<file path="src/rtl/chip8_pkg.sv">
// Shared types and helpers for the CHIP-8 sound generator.
//   snd_state_e : envelope FSM state (2-bit encoding)
//   amp_max()   : full-scale amplitude for a given amplitude width
package chip8_pkg;

  typedef enum logic [1:0] {
    StIdle    = 2'd0,
    StAttack  = 2'd1,
    StSustain = 2'd2,
    StRelease = 2'd3
  } snd_state_e;

  // All-ones value for a w-bit amplitude (w <= 31).
  function automatic logic [31:0] amp_max(input int unsigned w);
    return (32'd1 << w) - 32'd1;
  endfunction

endpackage

</file>
<file path="src/rtl/chip8_pwm.sv">
// Free-running PWM comparator.
//   i_clk, i_reset_n : clock, asynchronous active-low reset
//   i_tone           : square-tone gate; pwm is forced low while it is low
//   i_amp            : duty setting; output high while counter < i_amp
//   o_pwm            : i_tone AND (counter < i_amp)
module chip8_pwm #(
  parameter int unsigned AMP_W = 8
) (
  input  logic             i_clk,
  input  logic             i_reset_n,
  input  logic             i_tone,
  input  logic [AMP_W-1:0] i_amp,
  output logic             o_pwm
);

  logic [AMP_W-1:0] r_cnt;

  // Wraps all-ones -> 0 naturally through unsigned overflow.
  always_ff @(posedge i_clk or negedge i_reset_n) begin
    if (!i_reset_n) begin
      r_cnt <= '0;
    end else begin
      r_cnt <= r_cnt + 1'b1;
    end
  end

  assign o_pwm = i_tone & (r_cnt < i_amp);

endmodule

</file>
<file path="src/rtl/chip8_sound_gen.sv">
// CHIP-8 buzzer back-end: envelope-shaped fixed-pitch square tone.
//   i_clk        : system clock
//   i_reset_n    : asynchronous active-low reset
//   i_sound_val  : sound-timer value; nonzero requests a tone
//   i_enable     : master audio enable; low forces release
//   o_tone_out   : raw square tone, low in IDLE
//   o_pwm_out    : tone gated by PWM at the envelope amplitude
//   o_amp        : current envelope amplitude
//   o_active     : high in any state other than IDLE
module chip8_sound_gen
  import chip8_pkg::*;
#(
  parameter int unsigned TONE_DIV  = 25000,
  parameter int unsigned RAMP_STEP = 256,
  parameter int unsigned AMP_W     = 8
) (
  input  logic             i_clk,
  input  logic             i_reset_n,
  input  logic [7:0]       i_sound_val,
  input  logic             i_enable,
  output logic             o_tone_out,
  output logic             o_pwm_out,
  output logic [AMP_W-1:0] o_amp,
  output logic             o_active
);

  localparam int unsigned TONE_W = $clog2(TONE_DIV);
  localparam int unsigned RAMP_W = (RAMP_STEP > 1) ? $clog2(RAMP_STEP) : 1;

  localparam logic [AMP_W-1:0]  AmpMax   = AMP_W'(amp_max(AMP_W));
  localparam logic [AMP_W-1:0]  AmpOne   = AMP_W'(1);
  localparam logic [TONE_W-1:0] ToneLast = TONE_W'(TONE_DIV - 1);
  localparam logic [RAMP_W-1:0] RampLast = RAMP_W'(RAMP_STEP - 1);

  snd_state_e        r_state;
  logic [AMP_W-1:0]  r_amp;
  logic [RAMP_W-1:0] r_ramp_cnt;
  logic [TONE_W-1:0] r_tone_cnt;
  logic              r_phase;
  logic              r_active;
  logic              w_req;

  assign w_req = (i_sound_val != 8'd0) && i_enable;

  // Later non-blocking assignments in the FSM override the tone-divider
  // defaults, so entering IDLE clears the divider on the same edge.
  always_ff @(posedge i_clk or negedge i_reset_n) begin
    if (!i_reset_n) begin
      r_state    <= StIdle;
      r_amp      <= '0;
      r_ramp_cnt <= '0;
      r_tone_cnt <= '0;
      r_phase    <= 1'b0;
      r_active   <= 1'b0;
    end else begin
      // Tone divider: runs outside IDLE, first half-period is low.
      if (r_state == StIdle) begin
        r_tone_cnt <= '0;
        r_phase    <= 1'b0;
      end else if (r_tone_cnt == ToneLast) begin
        r_tone_cnt <= '0;
        r_phase    <= ~r_phase;
      end else begin
        r_tone_cnt <= r_tone_cnt + 1'b1;
      end

      // Envelope FSM. A req change wins over a ramp step in the same cycle.
      case (r_state)
        StIdle: begin
          if (w_req) begin
            r_state    <= StAttack;
            r_active   <= 1'b1;
            r_ramp_cnt <= '0;
          end
        end
        StAttack: begin
          if (!w_req) begin
            r_state    <= StRelease;
            r_ramp_cnt <= '0;
          end else if (r_amp == AmpMax) begin
            // Reachable when retriggered before the first release step.
            r_state    <= StSustain;
            r_ramp_cnt <= '0;
          end else if (r_ramp_cnt == RampLast) begin
            r_amp      <= r_amp + 1'b1;
            r_ramp_cnt <= '0;
            if (r_amp == AmpMax - AmpOne) r_state <= StSustain;
          end else begin
            r_ramp_cnt <= r_ramp_cnt + 1'b1;
          end
        end
        StSustain: begin
          if (!w_req) begin
            r_state    <= StRelease;
            r_ramp_cnt <= '0;
          end
        end
        StRelease: begin
          if (w_req) begin
            r_state    <= StAttack;
            r_ramp_cnt <= '0;
          end else if (r_amp == '0) begin
            // Reachable when req drops before the first attack step.
            r_state    <= StIdle;
            r_active   <= 1'b0;
            r_ramp_cnt <= '0;
            r_tone_cnt <= '0;
            r_phase    <= 1'b0;
          end else if (r_ramp_cnt == RampLast) begin
            r_amp      <= r_amp - 1'b1;
            r_ramp_cnt <= '0;
            if (r_amp == AmpOne) begin
              r_state    <= StIdle;
              r_active   <= 1'b0;
              r_tone_cnt <= '0;
              r_phase    <= 1'b0;
            end
          end else begin
            r_ramp_cnt <= r_ramp_cnt + 1'b1;
          end
        end
        default: begin
          r_state    <= StIdle;
          r_active   <= 1'b0;
          r_amp      <= '0;
          r_ramp_cnt <= '0;
        end
      endcase
    end
  end

  chip8_pwm #(
    .AMP_W(AMP_W)
  ) u_pwm (
    .i_clk    (i_clk),
    .i_reset_n(i_reset_n),
    .i_tone   (r_phase),
    .i_amp    (r_amp),
    .o_pwm    (o_pwm_out)
  );

  assign o_tone_out = r_phase;
  assign o_amp      = r_amp;
  assign o_active   = r_active;

endmodule

</file>
<file path="config.mk">
export PLATFORM = ihp-sg13g2
export DESIGN_NAME = chip8_sound_gen
export DESIGN_NICKNAME = d
export VERILOG_FILES = /design/src/rtl/chip8_pkg.sv /design/src/rtl/chip8_pwm.sv /design/src/rtl/chip8_sound_gen.sv
export SDC_FILE = /design/constraint.sdc
export NUM_CORES = 1
export LEC_CHECK = 0
export BUFFER_PORTS_ARGS = -buffer_cell sg13g2_buf_2
export CELL_PAD_IN_SITES_DETAIL_PLACEMENT = 1
export CELL_PAD_IN_SITES_GLOBAL_PLACEMENT = 1
export CORE_ASPECT_RATIO = 0.8
export CORE_MARGIN = 17
export CORE_UTILIZATION = 40
export DETAILED_ROUTE_END_ITERATION = 6
export GPL_ROUTABILITY_DRIVEN = 0
export GPL_TIMING_DRIVEN = 0
export PLACE_DENSITY_LB_ADDON = 0.1
export SYNTH_ARGS = -nofsm -noshare
export SYNTH_HDL_FRONTEND = slang
export SYNTH_SLANG_ARGS = --single-unit
</file>
<file path="constraint.sdc">
create_clock -name i_clk -period 2.8 [get_ports i_clk]
set_input_delay 0.28 -clock i_clk [delete_from_list [all_inputs] [get_ports i_clk]]
set_output_delay 0.28 -clock i_clk [all_outputs]
set_load 0.01 [all_outputs]
</file>
Word level (Yosys, flattened, before mapping)
Index checks and enable logic that the tools add are counted.
- bits in registers: 43
- output and inout port bits: 11
- add/subtract/negate cells: 5
- $lt $le $gt $ge: 1
- equal/unequal tests: 22
- mux-type cells: 46
- bitwise operators: 2
- reductions and logical operators: 10
- operators with widths (operator ; count):
    2-to-1 mux 15 bit ; 7
    2-to-1 mux 8 bit ; 13
    one-hot mux 8 bit (4 select lines) ; 1
    adder 8 x 1 -> 8 bit, second input constant ; 3
    equality test 8 bit, second input constant ; 3
    2-to-1 mux 2 bit ; 10
    != test 2 bit, second input constant ; 8
    != test 4 bit, second input constant ; 4
    one-hot mux 8 bit (2 select lines) ; 1
    adder 15 x 1 -> 15 bit, second input constant ; 1
    equality test 15 bit, second input constant ; 1
    2-to-1 mux 1 bit ; 12
    equality test 8 x 1 -> 1 bit, second input constant ; 1
    zero test 8 bit ; 1
    less-than comparator 8 bit ; 1
    one-hot mux 2 bit (4 select lines) ; 1
    nonzero test 8 bit ; 1
    subtractor 8 x 1 -> 8 bit, second input constant ; 1
    AND reduction 7 bit ; 1
    != test 3 bit, second input constant ; 2
    AND reduction 6 bit ; 1
    AND reduction 5 bit ; 1
    equality test 2 bit, second input constant ; 2
    nonzero test 2 bit ; 2
    7 further kinds ; 7

Longest topological paths before layout
Gate-level depths: netlist of the first run.
- depth after elaboration: 8
- mapped depth: 8
- mapped depth without buffers: 6

By module
From an unflattened synthesis of the first run, not the netlist that was laid out.
- cells, all modules: 302
- area total of the unflattened synthesis: 4737.2 um^2
- by module, submodules not included (module ; instances ; cells each ; area an instance (um^2) ; seq. area each (um^2)):
    chip8_sound_gen ; 1 ; 255 ; 3958.9 ; 1714.6
    chip8_pwm ; 1 ; 47 ; 778.3 ; 391.9

Worst setup path after synthesis of the first run
Ideal clock, no wire load.
- path type: input-to-reg
- start: in i_sound_val[6]
- end: reg r_ramp_cnt[2]
- data arrival time: 1.311 ns
- data required time: 2.672 ns
- path slack: 1.361 ns
- cell stages on the path: 7
- buffers on the path: 1
- path through: or4_1 > o21ai_1 > nand3_1 > a21oi_2 > buf_8 > nand4_1 > o21ai_1
- cells in the longest elaborated chain, start to end: 4
- RTL lines (element ; line ; source):
    from (decl) ; chip8_sound_gen.sv:19 ; input logic [7:0] i_sound_val,
    nonzero test 8 bit * ; chip8_sound_gen.sv:43 ; assign w_req = (i_sound_val != 8'd0) && i_enable;
    logical AND 1 bit * ; chip8_sound_gen.sv:43 ;
    2-to-1 mux 8 bit, or another cell as far along ; chip8_sound_gen.sv:99 ; if (w_req) begin
    one-hot mux 8 bit (4 select lines) / AND reduction 2 bit (equally long branches) ; - ;
    to (signal assigned) ; chip8_sound_gen.sv:89 ; r_ramp_cnt <= r_ramp_cnt + 1'b1;
    to (signal assigned) ; chip8_sound_gen.sv:119 ; r_ramp_cnt <= r_ramp_cnt + 1'b1;
    to (decl) ; chip8_sound_gen.sv:37 ; logic [RAMP_W-1:0] r_ramp_cnt;
Mark *: on every way between the ends. The rest lies on a longest branch, timed or not.
A chain may end at the register's enable or synchronous reset.

Final worst setup path of the first run
- start: reg r_amp[0], in the netlist o_amp[0]
- end: out o_pwm_out
- cells in the longest elaborated chain, start to end: 2
- RTL lines (element ; line ; source):
    from (decl) ; chip8_sound_gen.sv:36 ; logic [AMP_W-1:0] r_amp;
    from (signal assigned) ; chip8_sound_gen.sv:85 ; r_amp <= r_amp + 1'b1;
    from (signal assigned) ; chip8_sound_gen.sv:110 ; r_amp <= r_amp - 1'b1;
    less-than comparator 8 bit ; chip8_pwm.sv:27 ; assign o_pwm = i_tone & (r_cnt < i_amp);
    AND 1 bit ; chip8_pwm.sv:27 ;
    to (decl) ; chip8_sound_gen.sv:22 ; output logic o_pwm_out,
Every way passes these cells.

==> impl_metrics.yaml, run 1 <==
clocking:
  hold_buffers: 0
  clock-sinks: 43
  cts_tree: "built"
  postCtsSetupBuffers: 0
  htreeDepth: 3
  root_buffer: "buf_4"
  cts_resized: 0
  clockBufferDepth: 2
  numCtsBuffers: 9
  clkSlewWorstSetupHoldPaths_ns: 0.05
  clkLatencyLatePin_ns: 0.23
layout:
  most-common-layout-cells: "43 x dfrbpq_1, 24 x nand2_1, 24 x nor2_1"
  regArea_um2: 2107
  nNetsFinal: 315
  multi_input_area_um2: 2021
  area_delta_synth_final_pct: 10.16
  finish.utilization_pct: 47.16
  final_common_cell: "dfrbpq_1"
  final.fill_count: 681
  num_antenna_cells: 0
  drive_gt1_share_pct: 12.38
timing:
  timing.final.crit_share_pct: 63.27
  worst_pin_slew_ns: 0.3021
  finalMaxSlewViolations: 0
  finalHoldViolCount: 0
  min_period_ns: 1.772
  fmax_mhz: 564.4
  hold_ws_ns: 0.2885
  max_slew_margin_pct: 87.95
  drv_fanout: 0
  skew_ns: 0.007483
  rsz0062_at_grt: "false"
  tns_ns: 0
  setup_violations: 0
logic_synthesis:
  ys_warn_count: 1
  synthesis.nets: 271
  synth_area_um2: 4287
  synth.avg_cell_area_um2: 16.49
  synthDistinctLibCells: 30
  seq_area_frac_synth_pct: 49.13
  synth-seq-cells: 43
  synthCells: 260
floorplanning:
  design.die.area_um2: 18960
  ios: 22
  start_util_pct: 42.81
  core_area_um2: 10020
  die_width_um: 149.8
  die_h_um: 126.6
  tap_cells: 0
  rows: 23
pwr:
  powerDensity_nw_per_um2: 281.6
  ir_drop_mv: 2.086
  p_leak_uw: 0.3258
worst_setup_path:
  r2r_slack_ns: 1.06
  cp_slowest_cell: "or4_1"
  crit_top_cell: "buf_1"
  cp-end-kind: "output port"
  slowest_delay_ns: 0.21
  crit_fanout: 8
  path_cells: "buf_1 > buf_1 > nand3b_1 > nand3_1 > a21o_1 > a21oi_1 > or4_1 > nand4_1 > buf_2"
  cp.required_ns: 2.52
  arrival_ns: 1.49
  critPathKind: "register to output port"
  start_kind: "register"
routing:
  drt-pass1-iter-count: 6
  wl_metal4_um: 41
  via_per_inst: 6.059
  first_iter_violations: 73
  dr_total_vias: 1860
  drc: 0
  wire_per_inst_um: 24.49
  routed_wirelength_um: 7518
  wl_metal2_um: 3711
  ant_nets: 0
  wl_metal3_um: 3766
placed_design:
  port_buffers: 21
  dp_hpwl_um: 5716
min_path:
  hold_class: "register to register"
job:
  drv_cap: 0
global_route:
  antenna_found_initial: 0
  grt_pass1_wl_um: 12550
  grt_max_degree: 9
  grt_util_all_layers_pct: 5.846
  grt_pass1_vias: 2113
  grt_overflow: 0
outcome:
  status: "finished clean"
## through the flow
stage / std cells / cell area [um^2] / total power, uW / worst slack [ns]
after floorplan: 260 / 4287 / 1027 / 1.361
after global placement: 281 / 4478 / 1063 / 1.087
after detailed placement: 293 / 4565 / 1075 / 0.8819
after CTS: 307 / 4723 / 1340 / 0.9957
after global routing: 307 / 4723 / 1386 / 0.8585
final: 307 / 4723 / 1330 / 1.028
## kinds of logic (layout without fill, tap and decap cells)
kind of cell,after synthesis,in the layout,synth area share [%]
AO/OA/AOI/OAI,34,34,7.953
buffers and inverters,24,71,3.724
flip-flops,43,43,49.13
multiplexers,3,3,1.270
AND/OR/NAND/NOR,124,124,27.09
XOR/XNOR,32,32,10.83
## final cells by class
cell class / instances / area share, %
plain buffers: 7 / 1.421
inverters: 17 / 1.959
clock inverters: 5 / 0.5763
multi-input cells: 193 / 42.80
flip-flops and latches: 43 / 44.60
repair buffers: 33 / 5.878
clock buffers: 9 / 2.766
## flip-flops by register name, indices dropped and copies added (netlist names)
register     flops
r_tone_cnt      15
u_pwm.r_cnt      8
o_tone_out       1
r_state          2
r_ramp_cnt       8
o_active         1
o_amp            8
## routing by layer
metal	vias to the layer above	share of wire, %	global-route usage [%]
Metal1	1013	-	-
Metal2	835	49	12.56
Metal3	12	50	10.95
Metal4	0	0.55	0
Metal5	-	0	0
## synth_stat cells (all sizes together)
| cell | n | area, um^2 |
|---|---|---|
| or3 | 1 | 12.70 |
| and4 | 3 | 43.55 |
| nand3 | 16 | 145.2 |
| mux2 | 3 | 54.43 |
| buf | 7 | 67.13 |
| dfrbpq | 43 | 2107 |
| xnor2 | 19 | 275.8 |
| or4 | 4 | 58.06 |
| a21oi | 12 | 114.3 |
| nor2 | 24 | 174.2 |
| a21o | 2 | 27.22 |
| nand3b | 4 | 50.80 |
| o21ai | 14 | 127.0 |
| a22oi | 4 | 43.39 |
| nor3 | 11 | 136.1 |
| inv | 17 | 92.53 |
| nor2b | 1 | 9.072 |
| nand4 | 11 | 119.8 |
| a221oi | 2 | 29.03 |
| and2 | 9 | 81.65 |
| and3 | 2 | 25.40 |
| or2 | 6 | 54.43 |
| nand2b | 6 | 54.43 |
| nor4 | 2 | 21.77 |
| xor2 | 13 | 188.7 |
| nand2 | 24 | 174.2 |
## where the power goes
part,switching (uW),internal [uW],total (uW)
sequential,38.9,899,938
combinational,65.6,59.5,125
clock,143,124,267
total,247,1080,1330
## final timing paths
| path | from | end | cells past startpoint |
|---|---|---|---|
| max | o_amp[0] | o_pwm_out | 9 |
| min in group asynchronous | i_reset_n | u_pwm.r_cnt[5] | 2 |
| max in group asynchronous | i_reset_n | r_ramp_cnt[4] | 3 |
| min | u_pwm.r_cnt[6] | u_pwm.r_cnt[6] | 1 |
| min reg2reg | u_pwm.r_cnt[6] | u_pwm.r_cnt[6] | 1 |
| max reg2reg | r_ramp_cnt[0] | r_tone_cnt[2] | 9 |
## critical path: cells and delay by family (launching register included)
| kind | cells | cell delay, ns |
|---|---|---|
| flip-flops | 1 | 0.19 |
| buffers and inverters | 3 | 0.37 |
| AO/OA/AOI/OAI | 2 | 0.21 |
| AND/OR/NAND/NOR | 4 | 0.48 |
Note: power is estimated with default switching activity, not from simulation.
==> run 2: changes to the inputs <==
--- a/config.mk
+++ b/config.mk
@@ -5,6 +5,7 @@
 export SDC_FILE = /design/constraint.sdc
 export NUM_CORES = 1
 export LEC_CHECK = 0
+export ABC_AREA = 1
 export BUFFER_PORTS_ARGS = -buffer_cell sg13g2_buf_2
 export CELL_PAD_IN_SITES_DETAIL_PLACEMENT = 1
 export CELL_PAD_IN_SITES_GLOBAL_PLACEMENT = 1
==> constraint.sdc (replaced) <==
create_clock -name i_clk -period 1.77 [get_ports i_clk]
set_input_delay 0.177 -clock i_clk [delete_from_list [all_inputs] [get_ports i_clk]]
set_output_delay 0.177 -clock i_clk [all_outputs]
set_load 0.01 [all_outputs]
==> run 2 against run 1 <==
Routed wire length shrank 0.68%; sequential cell count unchanged; critical endpoint is now o_amp[1]; design area shrank 2.0%; highest routed layer unchanged; core utilization fell by 0.55 points; global-route usage is 0.085 points higher.
==> impl_metrics.yaml, run 2 <==
layout:
  drive_gt1_share_pct: 14.03
  finish.utilization_pct: 46.60
  largest_reg_flops: 15
  num_antenna_cells: 0
  most-common-layout-cells: "48 x inv_1, 48 x nor2_1, 43 x dfrbpq_1"
  regMostFlops: "r_tone_cnt"
  nNetsFinal: 343
  area_delta_synth_final_pct: 10.24
clocking:
  postCtsSetupBuffers: 0
  htreeDepth: 3
  clkSlewWorstSetupHoldPaths_ns: 0.05
  clockBufferDepth: 2
  hold_buffers: 0
  clock-sinks: 43
  root_buffer: "buf_4"
  cts_tree: "built"
  clkLatencyLatePin_ns: 0.23
  cts_resized: 0
  numCtsBuffers: 9
timing:
  fmax_mhz: 608.2
  worst_pin_slew_ns: 0.2454
  finalMaxSlewViolations: 0
  min_period_ns: 1.644
  setup_violations: 0
  finalHoldViolCount: 0
  drv_fanout: 0
  hold_ws_ns: 0.2829
  tns_ns: 0
  skew_ns: 0.009320
  max_slew_margin_pct: 90.21
  timing.final.crit_share_pct: 92.90
routing:
  via_per_inst: 5.678
  ant_nets: 0
  first_iter_violations: 48
  dr_total_vias: 1902
  wire_per_inst_um: 22.29
  drc: 0
  drt-pass1-iter-count: 4
  routed_wirelength_um: 7467
global_route:
  antenna_found_initial: 0
  grt_pass1_wl_um: 12640
  grt_overflow: 0
  grt_util_all_layers_pct: 5.931
  grt_max_degree: 9
  grt_pass1_vias: 2167
min_path:
  hold_class: "register to register"
pwr:
  fin_total_pwr_uw: 3034
  ir_drop_mv: 12.08
  p_leak_uw: 0.3197
  powerDensity_nw_per_um2: 655.5
floorplanning:
  tap_cells: 0
  die_h_um: 125.6
  start_util_pct: 42.27
  design.die.area_um2: 18660
  ios: 22
  core_area_um2: 9932
  die_width_um: 148.5
  rows: 23
logic_synthesis:
  synth_top_area_cell: "dfrbpq_1"
  synthCells: 289
  synth_top_area_share_pct: 50.18
  ys_warn_count: 1
  synth_area_um2: 4199
  synth.avg_cell_area_um2: 14.53
  yosysMostFrequentCell: "nor2_1"
  synth-seq-cells: 43
  synthTopCellsByArea: "dfrbpq_1 50%, nor2_1 8.3%, nand2_1 6.4%"
  synthesis.nets: 300
  seq_area_frac_synth_pct: 50.18
  synth.top_cells.by_count: "48 x nor2_1, 43 x dfrbpq_1, 43 x inv_1"
  synth_ff_type: "dfrbpq_1"
  synthDistinctLibCells: 24
worst_setup_path:
  reg2reg_depth: 13
  path_cells: "nand3_1 > nor2_2 > nand2_2 > nor2_2 > nand2_2 > nor2_2 > inv_2 > o21ai_1 > buf_2 > nand2_2 > buf_4 > buf_1 > o21ai_1"
  start_kind: "register"
  crit_fanout: 8
  critPathBufInv: 4
  cp.depth: 13
  cp_top_family: "simple AND/OR/NAND/NOR gates"
  cp-startpoint: "r_ramp_cnt[1]"
  critPathKind: "register to register"
  r2r-start: "r_ramp_cnt[1]"
  cp_slowest_cell: "dfrbpq_1"
  r2r-end: "o_amp[1]"
  arrival_ns: 1.75
  r2r_slack_ns: 0.13
  cp-end-kind: "register"
  worstSetupEndpoint: "o_amp[1]"
  cp.required_ns: 1.88
  slowest_delay_ns: 0.22
placed_design:
  dp_hpwl_um: 5810
  port_buffers: 21
job:
  drv_cap: 0
outcome:
  status: "finished clean"
[run 2: cell types whose count changed in the layout (fill, tap and decap cells not counted), sizes merged, moves of 7 or more]
cell and change:
inv +28, nor2 +27, nand2 +17, nor3 +11
xor2 -11, and2 -8, nand4 -8, buf -7
[run 2: where the power goes]
part | internal (uW) | total, uW | switching, uW
Combinational | 330 | 847 | 517
Sequential | 1610 | 1760 | 146
Clock | 196 | 428 | 232
Total | 2140 | 3030 | 895
[run 2: area by class of cell]
| type | count | area [um^2] |
|---|---|---|
| Clock inverter | 5 | 27.22 |
| Timing Repair Buffer | 32 | 272.2 |
| Fill cell | 703 | 5303 |
| Clock buffer | 9 | 130.6 |
| Sequential cell | 43 | 2107 |
| Inverter | 45 | 248.6 |
| Multi-Input combinational cell | 200 | 1829 |
| Buffer | 1 | 14.52 |
[run 2: worst min-delay path by stage]
| stage | from | endpoint | slack (ns) | cells after the start |
|---|---|---|---|---|
| after floorplan | u_pwm.r_cnt[0] | u_pwm.r_cnt[0] | 0.26 | 1 |
| after global placement | u_pwm.r_cnt[5] | u_pwm.r_cnt[5] | 0.27 | 1 |
| after detailed placement | u_pwm.r_cnt[7] | u_pwm.r_cnt[7] | 0.27 | 1 |
| after CTS | u_pwm.r_cnt[7] | u_pwm.r_cnt[7] | 0.29 | 1 |
| after global routing | u_pwm.r_cnt[7] | u_pwm.r_cnt[7] | 0.30 | 1 |
| final | u_pwm.r_cnt[7] | u_pwm.r_cnt[7] | 0.28 | 1 |
[run 2: logic make-up (layout without fill, tap and decap cells)]
group / count (synthesis) / after routing / synth area share (%)
AND/OR/NAND/NOR: 146 / 146 / 29.17
buffers and inverters: 46 / 92 / 6.267
flip-flops: 43 / 43 / 50.18
AO/OA/AOI/OAI: 36 / 36 / 8.163
XOR/XNOR: 18 / 18 / 6.223
[run 2: stage by stage]
stage / worst slack (ns) / std cells / cell area [um^2]
floorplan: 0.5346 / 289 / 4199
global placement: 0.2904 / 310 / 4389
detailed placement: 0.09358 / 319 / 4454
CTS: 0.07574 / 333 / 4612
global route: -0.005414 / 335 / 4629
finish: 0.1257 / 335 / 4629
[run 2: routing by layer]
layer / routed length [um] / global-route usage (%) / vias to the layer above
Metal1: - / - / 1052
Metal2: 3867 / 13.28 / 844
Metal3: 3586 / 10.67 / 6
Metal4: 13 / 0 / 0
Metal5: 0 / 0 / -
